This run uses the ASAP7 PDK with modified .lib files. The gates' delay, capacitance and power values were changed, so the results differ from those of the original ASAP7. The other PDK files (.lef, .gds, wire RC) are unchanged.

File: src/rtl/uart_tx_frame_pkg.sv
// Shared definitions for the UART frame logic: FSM state encoding, parity
// mode constants and the parity helper. Also intended for the receive side.
package uart_tx_frame_pkg;

  // Widest payload the frame logic supports
  localparam int MAX_DATA_W = 9;

  // Parity modes selected by the PARITY parameter
  localparam int PARITY_NONE = 0;
  localparam int PARITY_EVEN = 1;
  localparam int PARITY_ODD  = 2;

  // Frame sequencer states
  typedef enum logic [2:0] {
    ST_IDLE   = 3'd0,
    ST_START  = 3'd1,
    ST_DATA   = 3'd2,
    ST_PARITY = 3'd3,
    ST_STOP   = 3'd4
  } tx_state_t;

  // Parity bit for a zero-extended payload; zero padding leaves the XOR unchanged
  function automatic logic calc_parity(input logic [MAX_DATA_W-1:0] d, input int mode);
    logic p;
    case (mode)
      PARITY_EVEN: p = ^d;
      PARITY_ODD:  p = ~^d;
      default:     p = 1'b0;
    endcase
    return p;
  endfunction

endpackage

File: src/rtl/uart_baud_tick.sv
// Bit-time divider: emits a one-cycle tick on the last clock of every bit.
// Held at zero while restart is high so the first bit of a frame starts aligned.
module uart_baud_tick #(
  parameter int CLKS_PER_BIT = 1
) (
  input  logic clk,
  input  logic rst,
  input  logic restart,
  output logic tick
);

  localparam int CNT_W = (CLKS_PER_BIT > 1) ? $clog2(CLKS_PER_BIT) : 1;
  localparam logic [CNT_W-1:0] CNT_LAST = CNT_W'(CLKS_PER_BIT - 1);

  logic [CNT_W-1:0] r_cnt;

  // Count clocks within a bit, wrapping to zero at the bit end
  always_ff @(posedge clk) begin
    if (rst) begin
      r_cnt <= '0;
    end else if (restart) begin
      r_cnt <= '0;
    end else if (r_cnt == CNT_LAST) begin
      r_cnt <= '0;
    end else begin
      r_cnt <= r_cnt + CNT_W'(1);
    end
  end

  assign tick = ~restart & (r_cnt == CNT_LAST);

endmodule

File: src/rtl/uart_tx_frame.sv
// UART serialiser: one-entry holding register in front of a shift register,
// frame sequencer (start, data LSB first, optional parity, stop bits) and a
// registered tx pin. A queued byte starts right after the previous stop bit.
module uart_tx_frame #(
  parameter int DATA_W       = 8,
  parameter int CLKS_PER_BIT = 1,
  parameter int PARITY       = 0,
  parameter int STOP_BITS    = 1
) (
  input  logic              clk,
  input  logic              rst,
  input  logic [DATA_W-1:0] data_in,
  input  logic              data_valid,
  output logic              rdy_4_data,
  output logic              transmitting,
  output logic              tx
);

  import uart_tx_frame_pkg::*;

  localparam int BIT_W = $clog2(DATA_W + 1);
  localparam logic [BIT_W-1:0] DATA_LAST = BIT_W'(DATA_W - 1);
  localparam logic [BIT_W-1:0] STOP_LAST = BIT_W'(STOP_BITS - 1);

  tx_state_t         r_state;
  tx_state_t         w_state_next;
  logic [BIT_W-1:0]  r_bit_cnt;
  logic [BIT_W-1:0]  w_bit_cnt_next;
  logic [DATA_W-1:0] r_hold;
  logic [DATA_W-1:0] w_hold_next;
  logic              r_hold_full;
  logic              w_hold_full_next;
  logic [DATA_W-1:0] r_shift;
  logic [DATA_W-1:0] w_shift_next;
  logic              r_par;
  logic              w_par_next;
  logic              r_tx;
  logic              w_tx_next;
  logic              r_transmitting;
  logic              w_transmitting_next;
  logic              w_tick;
  logic              w_restart;
  logic              w_accept;
  logic              w_load;
  logic [MAX_DATA_W-1:0] w_par_data;

  // Bit-time counter only runs while a frame is on the line
  assign w_restart = (r_state == ST_IDLE);

  uart_baud_tick #(
    .CLKS_PER_BIT(CLKS_PER_BIT)
  ) u_baud (
    .clk    (clk),
    .rst    (rst),
    .restart(w_restart),
    .tick   (w_tick)
  );

  // Next-state logic; every bit-level transition waits for the bit-end tick
  always_comb begin
    w_state_next = r_state;
    case (r_state)
      ST_IDLE: begin
        if (r_hold_full) w_state_next = ST_START;
        else             w_state_next = ST_IDLE;
      end
      ST_START: begin
        if (w_tick) w_state_next = ST_DATA;
        else        w_state_next = ST_START;
      end
      ST_DATA: begin
        if (w_tick && (r_bit_cnt == DATA_LAST)) begin
          if (PARITY != PARITY_NONE) w_state_next = ST_PARITY;
          else                       w_state_next = ST_STOP;
        end else begin
          w_state_next = ST_DATA;
        end
      end
      ST_PARITY: begin
        if (w_tick) w_state_next = ST_STOP;
        else        w_state_next = ST_PARITY;
      end
      ST_STOP: begin
        if (w_tick && (r_bit_cnt == STOP_LAST)) begin
          if (r_hold_full) w_state_next = ST_START;
          else             w_state_next = ST_IDLE;
        end else begin
          w_state_next = ST_STOP;
        end
      end
      default: w_state_next = ST_IDLE;
    endcase
  end

  // Datapath next values: holding/shift registers, parity, bit counter, tx level
  always_comb begin
    w_accept   = data_valid & ~r_hold_full;
    // A frame start always moves the holding entry into the shift register
    w_load     = (w_state_next == ST_START) && (r_state != ST_START);
    w_par_data = '0;
    w_par_data[DATA_W-1:0] = r_hold;

    // Load consumes the old entry before an accept can refill the slot
    if (w_accept) w_hold_next = data_in;
    else          w_hold_next = r_hold;
    w_hold_full_next = w_accept | (r_hold_full & ~w_load);

    if (w_load) begin
      w_shift_next = r_hold;
      w_par_next   = calc_parity(w_par_data, PARITY);
    end else if ((r_state == ST_DATA) && (w_state_next == ST_DATA) && w_tick) begin
      w_shift_next = r_shift >> 1;
      w_par_next   = r_par;
    end else begin
      w_shift_next = r_shift;
      w_par_next   = r_par;
    end

    if (w_state_next != r_state) begin
      w_bit_cnt_next = '0;
    end else if (w_tick && (r_state != ST_IDLE)) begin
      w_bit_cnt_next = r_bit_cnt + BIT_W'(1);
    end else begin
      w_bit_cnt_next = r_bit_cnt;
    end

    // Line level for the bit that the next state will present
    case (w_state_next)
      ST_IDLE:   w_tx_next = 1'b1;
      ST_START:  w_tx_next = 1'b0;
      ST_DATA:   w_tx_next = w_shift_next[0];
      ST_PARITY: w_tx_next = w_par_next;
      ST_STOP:   w_tx_next = 1'b1;
      default:   w_tx_next = 1'b1;
    endcase

    w_transmitting_next = (w_state_next != ST_IDLE);
  end

  // State register; reset aborts any frame in progress
  always_ff @(posedge clk) begin
    if (rst) begin
      r_state <= ST_IDLE;
    end else begin
      r_state <= w_state_next;
    end
  end

  // Datapath and output registers; reset discards the holding entry
  always_ff @(posedge clk) begin
    if (rst) begin
      r_bit_cnt      <= '0;
      r_hold         <= '0;
      r_hold_full    <= 1'b0;
      r_shift        <= '0;
      r_par          <= 1'b0;
      r_tx           <= 1'b1;
      r_transmitting <= 1'b0;
    end else begin
      r_bit_cnt      <= w_bit_cnt_next;
      r_hold         <= w_hold_next;
      r_hold_full    <= w_hold_full_next;
      r_shift        <= w_shift_next;
      r_par          <= w_par_next;
      r_tx           <= w_tx_next;
      r_transmitting <= w_transmitting_next;
    end
  end

  assign rdy_4_data   = ~r_hold_full;
  assign transmitting = r_transmitting;
  assign tx           = r_tx;

endmodule

File: config.mk
export PLATFORM = asap7
export DESIGN_NAME = uart_tx_frame
export DESIGN_NICKNAME = d
export VERILOG_FILES = /design/src/rtl/uart_tx_frame_pkg.sv /design/src/rtl/uart_baud_tick.sv /design/src/rtl/uart_tx_frame.sv
export SDC_FILE = /design/constraint.sdc
export NUM_CORES = 1
export LEC_CHECK = 0
export BUFFER_PORTS_ARGS = -buffer_cell BUFx2_ASAP7_75t_R
export CORE_MARGIN = 1
export CORE_UTILIZATION = 40
export CORNER = TC
export CTS_CLUSTER_DIAMETER = 15
export DETAILED_ROUTE_END_ITERATION = 12
export SYNTH_ARGS = -nofsm -noshare
export SYNTH_HDL_FRONTEND = slang
export SYNTH_SLANG_ARGS = --single-unit
export TC_NLDM_LIB_FILES = /design/modified/asap7sc7p5t_AO_RVT_TT_nldm_211120.lib /design/modified/asap7sc7p5t_INVBUF_RVT_TT_nldm_220122.lib /design/modified/asap7sc7p5t_OA_RVT_TT_nldm_211120.lib /design/modified/asap7sc7p5t_SIMPLE_RVT_TT_nldm_211120.lib /design/modified/asap7sc7p5t_SEQ_RVT_TT_nldm_220123.lib
File: constraint.sdc
# times in ps, capacitances in fF
create_clock -name clk -period 270 [get_ports clk]
set_clock_uncertainty 10 [all_clocks]
set_input_delay 27 -clock clk [delete_from_list [all_inputs] [get_ports clk]]
set_output_delay 27 -clock clk [all_outputs]
set_load 10 [all_outputs]
File: asap7_excerpts/config.mk
# Excerpt of asap7/config.mk
# The design's config.mk overrides what is set with ?=.
export DONT_USE_CELLS          = *x1p*_ASAP7* *xp*_ASAP7*
export DONT_USE_CELLS          += SDF* ICG*
export IO_PLACER_H             ?= M4
export IO_PLACER_V             ?= M5
export PLACE_DENSITY ?= 0.60
export MIN_ROUTING_LAYER       ?= M2
export MIN_CLK_ROUTING_LAYER   ?= M4
export MAX_ROUTING_LAYER       ?= M7
File: asap7_excerpts/tech.lef
# Excerpt of asap7/lef/asap7_tech_1x_201209.lef
LAYER M2
  TYPE ROUTING ;
  DIRECTION HORIZONTAL ;
  WIDTH 0.018 ;
  PITCH 0.045 0.036 ;
END M2
LAYER M3
  TYPE ROUTING ;
  DIRECTION VERTICAL ;
  PITCH 0.036 ;
  WIDTH 0.018 ;
END M3
LAYER M4
  TYPE ROUTING ;
  DIRECTION HORIZONTAL ;
  PITCH 0.048 ;
  WIDTH 0.024 ;
END M4
LAYER M5
  TYPE ROUTING ;
  DIRECTION VERTICAL ;
  PITCH 0.048 ;
  WIDTH 0.024 ;
END M5
LAYER M6
  TYPE ROUTING ;
  DIRECTION HORIZONTAL ;
  PITCH 0.064 ;
  WIDTH 0.032 ;
END M6
LAYER M7
  TYPE ROUTING ;
  DIRECTION VERTICAL ;
  PITCH 0.064 ;
  WIDTH 0.032 ;
  TYPE ROUTING ;
  DIRECTION VERTICAL ;
END M7
# Excerpt of asap7/lef/asap7sc7p5t_28_R_1x_220121a.lef
SITE asap7sc7p5t
  CLASS CORE ;
  SIZE 0.054 BY 0.270 ;
END asap7sc7p5t
File: asap7_excerpts/setRC.tcl
# Excerpt of asap7/setRC.tcl
# Resistance in kohm and capacitance in fF, per um of wire. Final timing uses extracted values instead.
set_layer_rc -layer M2 -resistance 4.62311E-02 -capacitance 1.84542E-01
set_layer_rc -layer M3 -resistance 3.63251E-02 -capacitance 1.53955E-01
set_layer_rc -layer M4 -resistance 2.03083E-02 -capacitance 1.89434E-01
set_layer_rc -layer M5 -resistance 1.93005E-02 -capacitance 1.71593E-01
set_layer_rc -layer M6 -resistance 1.18619E-02 -capacitance 1.76146E-01
set_layer_rc -layer M7 -resistance 1.25311E-02 -capacitance 1.47030E-01
set_wire_rc -signal -resistance 3.23151E-02 -capacitance 1.73323E-01
set_wire_rc -clock -resistance 5.13971E-02 -capacitance 1.44549E-01
File: asap7_excerpts/modified/cells.lib
/* modified .lib: these are not the original PDK's values */
/* An excerpt, not the whole library; the values are the modified ones that the flow read. It holds,
   for a selection of cell families, the type with the most instances after synthesis. It also
   covers part of the worst setup path after synthesis. Delay tables are given for some arcs of that
   path, cut to the rows and columns near its slews and loads. Where several tables fit an arc's
   edges, the slowest sets its delay; tables that set no delay on this path are left out. The other
   tables are samples, cut to their first index points. Units and nominal conditions, the same in
   each file, are given once. Other cells, attributes and tables are omitted. */
/* /design/modified/asap7sc7p5t_AO_RVT_TT_nldm_211120.lib (modified) */
library (asap7sc7p5t_AO_RVT_TT_nldm_211120) {
  delay_model : table_lookup;
  capacitive_load_unit (1,ff);
  leakage_power_unit : "1pW";
  time_unit : "1ps";
  voltage_unit : "1V";
  nom_voltage : 0.7;
  lu_table_template (delay_template_7x7_x1) {
    variable_1 : input_net_transition;
    variable_2 : total_output_net_capacitance;
  }
  cell (AOI211x1_ASAP7_75t_R) {
    area : 0.17496;
    leakage_power () {
      value : 97.9571;
    }
    pin (Y) {
      direction : output;
      function : "(!A1 * !B * !C) + (!A2 * !B * !C)";
      max_capacitance : 46.08;
      timing () {
        related_pin : "A1";
        timing_sense : negative_unate;
        timing_type : combinational;
        cell_rise (delay_template_7x7_x1) {
          index_1 ("5, 10, 20");
          index_2 ("0.72, 1.44, 2.88");
          values ( \
            "7.43966, 9.78958, 14.4633", \
            "8.16934, 10.5256, 15.2077", \
            "9.38302, 11.7678, 16.4553" \
          );
        }
      }
    }
    pin (A1) {
      direction : input;
      capacitance : 0.772071;
    }
    pin (A2) {
      direction : input;
      capacitance : 0.850755;
    }
    pin (B) {
      direction : input;
      capacitance : 0.827832;
    }
    pin (C) {
      direction : input;
      capacitance : 0.906339;
    }
  }
}
/* /design/modified/asap7sc7p5t_INVBUF_RVT_TT_nldm_220122.lib (modified) */
library (asap7sc7p5t_INVBUF_RVT_TT_nldm_211120) {
  lu_table_template (delay_template_7x7_x1) {
    variable_1 : input_net_transition;
    variable_2 : total_output_net_capacitance;
  }
  cell (BUFx2_ASAP7_75t_R) {
    area : 0.0729;
    leakage_power () {
      value : 186.904;
    }
    pin (Y) {
      direction : output;
      function : "A";
      max_capacitance : 92.16;
      timing () {
        related_pin : "A";
        timing_sense : positive_unate;
        timing_type : combinational;
        cell_rise (delay_template_7x7_x1) {
          index_1 ("40, 80, 160");
          index_2 ("5.76, 11.52, 23.04");
          values ( \
            "22.645, 29.6929, 43.6121", \
            "27.2152, 34.301, 48.253", \
            "33.3652, 40.4679, 54.4348" \
          );
        }
        cell_fall (delay_template_7x7_x1) {
          index_1 ("5, 10");
          index_2 ("1.44, 2.88");
          values ( \
            "11.2661, 13.1258", \
            "12.2941, 14.1671" \
          );
        }
      }
    }
    pin (A) {
      direction : input;
      capacitance : 0.534279;
    }
  }
  cell (INVx1_ASAP7_75t_R) {
    area : 0.04374;
    leakage_power () {
      value : 92.0858;
    }
    pin (Y) {
      direction : output;
      function : "!A";
      max_capacitance : 46.08;
      timing () {
        related_pin : "A";
        timing_sense : negative_unate;
        timing_type : combinational;
        cell_rise (delay_template_7x7_x1) {
          index_1 ("5, 10");
          index_2 ("0.72, 1.44");
          values ( \
            "5.31851, 7.57776", \
            "6.69851, 8.94424" \
          );
        }
      }
    }
    pin (A) {
      direction : input;
      capacitance : 0.681921;
    }
  }
}
/* /design/modified/asap7sc7p5t_OA_RVT_TT_nldm_211120.lib (modified) */
library (asap7sc7p5t_OA_RVT_TT_nldm_211120) {
  lu_table_template (delay_template_7x7_x1) {
    variable_1 : input_net_transition;
    variable_2 : total_output_net_capacitance;
  }
  power_lut_template (power_template_7x7_x1) {
    variable_1 : input_transition_time;
    variable_2 : total_output_net_capacitance;
  }
  cell (OA211x2_ASAP7_75t_R) {
    area : 0.11664;
    leakage_power () {
      value : 313.723;
    }
    pin (Y) {
      direction : output;
      function : "(A1 * B * C) + (A2 * B * C)";
      max_capacitance : 92.16;
      timing () {
        related_pin : "B";
        timing_sense : positive_unate;
        timing_type : combinational;
        when : "(A1 * A2 * C)";
        cell_fall (delay_template_7x7_x1) {
          index_1 ("5, 10");
          index_2 ("1.44, 2.88, 5.76");
          values ( \
            "24.563, 27.3694, 31.869", \
            "25.7848, 28.6147, 33.0878" \
          );
        }
      }
      internal_power () {
        related_pin : "C";
        when : "(!A1 * A2 * B)";
        rise_power (power_template_7x7_x1) {
          index_1 ("5, 10");
          index_2 ("1.44, 2.88, 5.76");
          values ( \
            "0.164206, 0.1696, 0.176491", \
            "0.162486, 0.168001, 0.175366" \
          );
        }
      }
    }
    pin (A1) {
      direction : input;
      capacitance : 0.419759;
    }
    pin (A2) {
      direction : input;
      capacitance : 0.444541;
    }
    pin (B) {
      direction : input;
      capacitance : 0.338678;
    }
    pin (C) {
      direction : input;
      capacitance : 0.34783;
    }
  }
}
/* /design/modified/asap7sc7p5t_SIMPLE_RVT_TT_nldm_211120.lib (modified) */
library (asap7sc7p5t_SIMPLE_RVT_TT_nldm_211120) {
  lu_table_template (delay_template_7x7_x1) {
    variable_1 : input_net_transition;
    variable_2 : total_output_net_capacitance;
  }
  power_lut_template (power_template_7x7_x1) {
    variable_1 : input_transition_time;
    variable_2 : total_output_net_capacitance;
  }
  cell (AND3x1_ASAP7_75t_R) {
    area : 0.08748;
    leakage_power () {
      value : 155.17;
    }
    pin (Y) {
      direction : output;
      function : "(A * B * C)";
      max_capacitance : 46.08;
      timing () {
        related_pin : "A";
        timing_sense : positive_unate;
        timing_type : combinational;
        cell_rise (delay_template_7x7_x1) {
          index_1 ("5, 10, 20");
          index_2 ("0.72, 1.44");
          values ( \
            "17.7416, 20.8053", \
            "18.7912, 21.8932", \
            "21.1127, 24.1256" \
          );
        }
      }
      internal_power () {
        related_pin : "C";
        rise_power (power_template_7x7_x1) {
          index_1 ("5, 10");
          index_2 ("0.72, 1.44, 2.88");
          values ( \
            "0.0673049, 0.0702408, 0.0733964", \
            "0.0650916, 0.067893, 0.0710675" \
          );
        }
      }
    }
    pin (A) {
      direction : input;
      capacitance : 0.613345;
    }
    pin (B) {
      direction : input;
      capacitance : 0.575136;
    }
    pin (C) {
      direction : input;
      capacitance : 0.574382;
    }
  }
  cell (NAND2x1_ASAP7_75t_R) {
    area : 0.08748;
    leakage_power () {
      value : 119.519;
    }
    pin (Y) {
      direction : output;
      function : "(!A) + (!B)";
      max_capacitance : 46.08;
      timing () {
        related_pin : "A";
        timing_sense : negative_unate;
        timing_type : combinational;
        cell_rise (delay_template_7x7_x1) {
          index_1 ("40, 80");
          index_2 ("5.76, 11.52");
          values ( \
            "29.7307, 45.0817", \
            "39.6759, 55.5063" \
          );
        }
      }
      timing () {
        related_pin : "B";
        timing_sense : negative_unate;
        timing_type : combinational;
        cell_fall (delay_template_7x7_x1) {
          index_1 ("10, 20");
          index_2 ("0.72, 1.44");
          values ( \
            "5.53774, 6.98666", \
            "6.94674, 8.91398" \
          );
        }
      }
    }
    pin (A) {
      direction : input;
      capacitance : 1.11891;
    }
    pin (B) {
      direction : input;
      capacitance : 1.11907;
    }
  }
  cell (NOR2x1_ASAP7_75t_R) {
    area : 0.08748;
    leakage_power () {
      value : 118.17;
    }
    pin (Y) {
      direction : output;
      function : "(!A * !B)";
      max_capacitance : 46.08;
      timing () {
        related_pin : "A";
        timing_sense : negative_unate;
        timing_type : combinational;
        cell_rise (delay_template_7x7_x1) {
          index_1 ("5, 10");
          index_2 ("0.72, 1.44");
          values ( \
            "6.45732, 8.40936", \
            "7.50346, 9.4709" \
          );
        }
      }
    }
    pin (A) {
      direction : input;
      capacitance : 1.08147;
    }
    pin (B) {
      direction : input;
      capacitance : 1.09855;
    }
  }
  cell (OR3x1_ASAP7_75t_R) {
    area : 0.08748;
    leakage_power () {
      value : 122.495;
    }
    pin (Y) {
      direction : output;
      function : "(A) + (B) + (C)";
      max_capacitance : 46.08;
      timing () {
        related_pin : "A";
        timing_sense : positive_unate;
        timing_type : combinational;
        cell_rise (delay_template_7x7_x1) {
          index_1 ("5, 10, 20");
          index_2 ("0.72, 1.44, 2.88");
          values ( \
            "10.6438, 13.092, 17.7446", \
            "11.9843, 14.4279, 19.0878", \
            "14.2843, 16.7338, 21.3989" \
          );
        }
      }
    }
    pin (A) {
      direction : input;
      capacitance : 0.615169;
    }
    pin (B) {
      direction : input;
      capacitance : 0.575184;
    }
    pin (C) {
      direction : input;
      capacitance : 0.575482;
    }
  }
  cell (TIELOx1_ASAP7_75t_R) {
    area : 0.04374;
    leakage_power () {
      value : 1.87082;
    }
    pin (L) {
      direction : output;
      function : "0";
    }
  }
  cell (XNOR2x1_ASAP7_75t_R) {
    area : 0.17496;
    leakage_power () {
      value : 271.847;
    }
    pin (Y) {
      direction : output;
      function : "(A * B) + (!A * !B)";
      max_capacitance : 46.08;
      timing () {
        related_pin : "A";
        timing_sense : positive_unate;
        timing_type : combinational;
        when : "B";
        cell_rise (delay_template_7x7_x1) {
          index_1 ("5, 10, 20");
          index_2 ("0.72, 1.44");
          values ( \
            "18.1073, 20.1486", \
            "19.4558, 21.4073", \
            "22.3965, 24.3382" \
          );
        }
      }
    }
    pin (A) {
      direction : input;
      capacitance : 1.51956;
    }
    pin (B) {
      direction : input;
      capacitance : 1.51635;
    }
  }
}
/* /design/modified/asap7sc7p5t_SEQ_RVT_TT_nldm_220123.lib (modified) */
library (asap7sc7p5t_SEQ_RVT_TT_nldm_220123) {
  lu_table_template (delay_template_7x7) {
    variable_1 : input_net_transition;
    variable_2 : total_output_net_capacitance;
  }
  power_lut_template (passive_power_template_7x1) {
    variable_1 : input_transition_time;
  }
  cell (DFFHQNx1_ASAP7_75t_R) {
    area : 0.2916;
    leakage_power () {
      value : 330.821;
    }
    pin (QN) {
      direction : output;
      function : "IQN";
      max_capacitance : 46.08;
      timing () {
        related_pin : "CLK";
        timing_sense : non_unate;
        timing_type : rising_edge;
        cell_fall (delay_template_7x7) {
          index_1 ("5, 10");
          index_2 ("5.76, 11.52, 23.04, 46.08");
          values ( \
            "47.8187, 61.6419, 87.2039, 137.373", \
            "48.9836, 62.8033, 88.377, 138.543" \
          );
        }
      }
    }
    pin (CLK) {
      direction : input;
      capacitance : 0.43201;
      internal_power () {
        when : "(!D * !QN)";
        fall_power (passive_power_template_7x1) {
          index_1 ("5, 10");
          values ( \
            "0.45907, 0.456324" \
          );
        }
      }
    }
    pin (D) {
      direction : input;
      capacitance : 0.508528;
    }
    ff (IQN,IQNN) {
      clocked_on : "CLK";
      next_state : "!D";
    }
  }
}
(results with the modified .lib)
# == Yosys cells after proc, flatten, opt, wreduce, memory -nomap -nowiden ==
# Cells that the tools add are included.
# totals
latchBits,0
word_cells,53
register_bits,28
out_inout_bits,3
rom_bits,0
memories,0
in_bits,11
ramBits,0
# op_classes
div_mod_pow,0
bitwise,8
order_cmp,0
shifts,0
mux,10
mul,0
reduce_logical,13
n_addsub,2
eq_ne,10
# ops
op,n
$mux 8,2
$pmux 3 s5,1
$eq 3x2->1 const B,4
$mux 3,3
$eq 3x1->1 const B,2
$logic_and 1x1->1,6
$reduce_bool 3->1,2
$add 4x1->4 const B,1
$eq 4x3->1 const B,1
$logic_not 4->1,1
$not 1->1,4
$and 1x1->1,3
$eq 3x3->1 const B,1
$logic_not 3->1,1
$ne 3x1->1 const B,1
$ne 3x3->1,1
$pmux 1 s3,1
$reduce_or 3->1,1
$mux 1,2
$mux 2,1
$reduce_bool 2->1,1
$reduce_or 2->1,1
$add 1x1->1 const B,1
$or 1x1->1,1

# == Logic depth before layout (Yosys ltp) ==
# logic_depth
depth_word,12
mapped_depth,8
depth_no_buf,5

# == Hierarchy ==
# From an unflattened synthesis, not the netlist that was laid out.
# unflattened
cells_unflattened,146
area_unflattened_um2,19.523
# modules_own_cells
mod,cells_per_inst,area_each_um2,seq_area_each_um2,instances
uart_tx_frame,142,18.983,7.873,1
uart_baud_tick,4,0.539,0.292,1

# == Worst setup path before layout ==
# OpenSTA, ideal clock, no wires.
# synth_timing
path_kind,register to register
from,register r_hold_full
to,register r_hold[6]
period_less_slack_ps,183.4
setup_time_ps,3.0
required_time_ps,257.0
path_buffers,2
slack_ps,86.6
arrival_time_ps,170.4
stages_incl_launch_ff,6
cell_sequence,DFFHQNx1 -> NAND2x1 -> BUFx2 -> NAND2x1 -> OA211x2 -> BUFx2
# synth_between
elab_chain_len,2
# synth_lines
item,line_no,source
start: declaration,uart_tx_frame.sv:31,logic r_hold_full;
start signal: assignment,uart_tx_frame.sv:162,r_hold_full <= w_hold_full_next;
$not 1->1,uart_tx_frame.sv:97,w_accept = data_valid & ~r_hold_full;
$and 1x1->1,uart_tx_frame.sv:97,
end signal: assignment,uart_tx_frame.sv:161,r_hold <= w_hold_next;
end: declaration,uart_tx_frame.sv:29,logic [DATA_W-1:0] r_hold;
# No other way between the ends.
# A chain may end at the register's enable or synchronous reset.

# == Worst setup path in the final report ==
# layout_timing
from,register u_baud.r_cnt
to,register r_shift[6]
# layout_between
elab_chain_len,9
elab_cells_between_ends,16
cone_classes,eq/ne (2); mux (6); bitwise (2); reduce/logical (6)
# layout_lines
item,line_no,source
start: declaration,uart_baud_tick.sv:15,logic [CNT_W-1:0] r_cnt;
start signal: assignment,uart_baud_tick.sv:26,r_cnt <= r_cnt + CNT_W'(1);
$not 1->1 (no line) *,-,
$and 1x1->1 *,uart_baud_tick.sv:30,assign tick = ~restart & (r_cnt == CNT_LAST);
"$logic_and 1x1->1, on equally long branches","uart_tx_frame.sv:84, uart_tx_frame.sv:72",
"$mux 3, on equally long branches","uart_tx_frame.sv:84, uart_tx_frame.sv:72",
$pmux 3 s5,uart_tx_frame.sv:62,case (r_state)
$eq 3x2->1,uart_tx_frame.sv:111,end else if ((r_state == ST_DATA) && (w_state_next == ST_DATA) && w_tick) begin
$logic_and 1x1->1 (2 in series),uart_tx_frame.sv:111,
$reduce_bool 2->1 (no line),-,
end signal: assignment,uart_tx_frame.sv:163,r_shift <= w_shift_next;
end: declaration,uart_tx_frame.sv:33,logic [DATA_W-1:0] r_shift;
# Mark *: on every way between the ends. The rest lies on a longest branch, timed or not.

# == Use of the excerpt's cells after synthesis ==
# synth_cells_by_type
lib_cell,n,total_area_um2
DFFHQNx1,28,8.165
INVx1,16,0.700
AND3x1,14,1.225
NAND2x1,14,1.225
OA211x2,12,1.400
BUFx2,11,0.802
NOR2x1,9,0.787
AOI211x1,7,1.225
OR3x1,6,0.525
XNOR2x1,1,0.175
TIELOx1,1,0.044
types not in the excerpt (16),35,4.141
total,154,20.412

# == Worst setup path after synthesis, arc by arc ==
# OpenSTA, ideal clock, no wires.
# synth_path_start
path_kind,register to register
launch_clk_at_ps,0.0
# synth_path_arcs
lib_cell,pins,edge_in_out,input_slew_ps,load_fF,cell_delay_ps
DFFHQNx1,CLK->QN,rise->fall,0.0,13.79,65.5
NAND2x1,A->Y,fall->rise,69.3,7.24,41.0
BUFx2,A->Y,rise->rise,53.7,5.79,24.2
NAND2x1,B->Y,rise->fall,18.2,0.33,5.7
OA211x2,B->Y,fall->fall,6.1,0.53,23.1
BUFx2,A->Y,fall->fall,8.7,0.51,10.8
# synth_path_end
arrival_time_ps,170.4
required_time_ps,257.0
slack_ps,86.6

(results with the modified .lib)
==> summary.md <==
| Metric | Value |
|---|---|
| WHS | roughly 2.8 ps |
| GRT busiest layer | M2 |
| Final hold violations | 0 |
| Syn nets | roughly 170 |
| Final #Nets | around 170 |
| Max-cap violations | 0 |
| Synthesized flop and latch total | 28 |
| Post-synth top area share | ~40% |
| Number of library cell types mapped by synthesis | 27 |
| Multi-input gate area | slightly above 10 µm² |
| Finished Layout Cells | between 200 and 250 |
| First-pass GRT wire length | between 400 and 500 µm |
| Fin area | between 20 and 25 µm² |
| Clock tree from TritonCTS | done |
| Via count | 1228 |
| CP Max Fanout | 11 |
| Netlist Area Pre-Place | 20.4 µm² |
| Arrival @ worst endpoint | 240 ps |
| Area Overhead vs Synth | 7.21% |
| Unrepaired setup endpoints after global routing | false |
| Rel. slew slack | 71.1% |
| Vias in the first global route | around 1100 |
| Vias per inst | approximately 5.9 |
| Initial DRC count | 36 |
| Skew-Pair Late Insertion Delay | between 30 and 40 ps |
| Total gr overflow | 0 |
| Drt pass-1 iters | 2 |
| Hold Path Stages | 2 |
| FF-to-FF setup slack | between 50 and 60 ps |
| # rows | 26 |
| Post-detail-place hpwl | roughly 210 µm |
| Clock transition at path regs | roughly 30 ps |
| Final WS setup | roughly 50 ps |
| Worst Setup End Kind | flip-flop |
| Register Area | a little over 8 µm² |
| M4 Use GR | under 10% |
| Tightest Pin Transition | around 90 ps |
| Critical path class | reg -> reg |
| Die height | about 9.1 µm |
| Post-synth top flop | DFFHQNx1 |
| Drt wl/cell | 1.38 µm |
| Placed cell area | between 20 and 25 µm² |
| CTS Buf Count | 3 |
| Leakage | between 20 and 30 nW |
| Final min period | 220 ps |
| Place WS | between 50 and 60 ps |
| Die W | about 9.1 µm |
| M3 usage | ~7.4% |
| CTS root buf | BUFx2 |
| Port bufs | 13 |
| Post_cts resized | 0 |
| M2 usage | 10.8% |
| CTS sink count | 28 |
| H-tree levels | 1 |
| Placed cell count | 203 |
| Clock buffer depth | 2 |
| Setup_tns | 0 ps |
| Max Slew Vio Count | 0 |
| Mapped Cells | around 150 |
| Pwr Density | 9110 nW/µm² |
| Final core occ | 44.1% |
| Starting Density | about two fifths |
| Ant. Diodes | 0 |
| Fmax | approximately 4.5 GHz |
| Full die area | around 84 µm² |
| Yosys top cell by area | DFFHQNx1 |
| Final estimated routing congestion in global placement | between 0.4 and 0.5 |
| Period utilization | 81.4% |
| CP required | 291 ps |
| Commonest non-fill, non-tap cell in the layout | DFFHQNx1 |
| Largest net degree at the start of global routing | 20 |
| Share of post-route cells with drive strength above 1 | 33.3% |
| DRT Wirelength | about 290 µm |
| I/O pins | 14 |
| Maximum vdd drop | between 2000 and 2500 µV |
| Post-synthesis area per instance | 0.133 µm² |
| Overall routing resource usage | about 4.3% |
| Total Power | ~200 µW |
| Final setup vio count | 0 |
| Synth top area cells | DFFHQNx1 40%, OA211x2 6.9%, AND3x1 6.0% |
| Core region area | 49.7 µm² |
| Cells on worst reg2reg path | 5 |
| DRC | 0 |
| Min-Delay Path Class | in -> reg |
| Post-route ant nets | 0 |
| YS warnings | 1 |
| Filler cell count | between 200 and 300 |
| Status | completed |
| Sequential area share after synthesis | roughly two fifths |
| Most frequent cells in the layout | 28 x DFFHQNx1, 17 x BUFx2, 16 x INVx1 |
| Ys async rst share | 0% |
| Worst Setup Start Kind | flip-flop |
[metal layers]
metal  wire, µm  up-vias
M3          131       37
M2          133      667
M1            -      517
M5            4        0
M7            0        -
M6            0        0
M4           16        7
[layout make-up]
type,count,share of cell area [%]
clock buffer,3,0.999
clock inverter,1,0.333
inverter,16,3.20
multi-input combinational,93,46.4
sequential,28,37.3
tap,52,6.93
tie,1,0.200
timing repair buffer,14,4.66
[state kept, by name, summed over array words and instances (netlist names)]
name,cells
r_shift,8
u_baud.r_cnt,1
r_bit_cnt,4
tx,1
r_hold,8
transmitting,1
r_par,1
r_hold_full,1
r_state,3
[synth_stat cells, types with 3 or more instances]
cell type,n
DFFHQNx1,28
INVx1,16
AND3x1,14
NAND2x1,14
OA211x2,12
BUFx2,11
OA21x2,11
NOR2x1,9
AOI211x1,7
OR3x1,6
BUFx3,3
OAI21x1,3
OR2x2,3
[critical path, cell delays in order, from the launching register on]
cell and delay [ps]:
DFFHQNx1 53, AND5x2 40, NOR2x2 9, OR3x1 52
OA211x2 39, OA21x2 16
[repair_timing]
item                      4_1_cts  5_1_grt
hold buffers                    1        0
setup buffers                   0        0
hold endpoints to repair        2        0
[report_power, final]
part	leakage, nW	switching [mW]	internal (mW)	total (mW)
Sequential	8.99	0.00773	0.107	0.115
Clock	0.418	0.0354	0.00810	0.0435
Combinational	17.8	0.0252	0.0161	0.0413
Total	27.2	0.0683	0.131	0.199
[cell families after synthesis]
group                     after synthesis  synth area share [%]
xor gates and xnor gates                2                  1.64
AOI/OAI and AO/OA                      39                  24.1
other                                   1                 0.214
DFF                                    28                  40.0
buffers and inverters                  32                  10.1
and+or+nand+nor                        52                  24.0
[path summary, 6_finish.rpt]
check                             startpoint          to
worst max-delay path            u_baud.r_cnt  r_shift[6]
worst min-delay path              data_in[4]   r_hold[4]
worst max register to register  u_baud.r_cnt  r_shift[6]
worst min register to register         r_par       r_par
(Power assumes the default switching activity.)
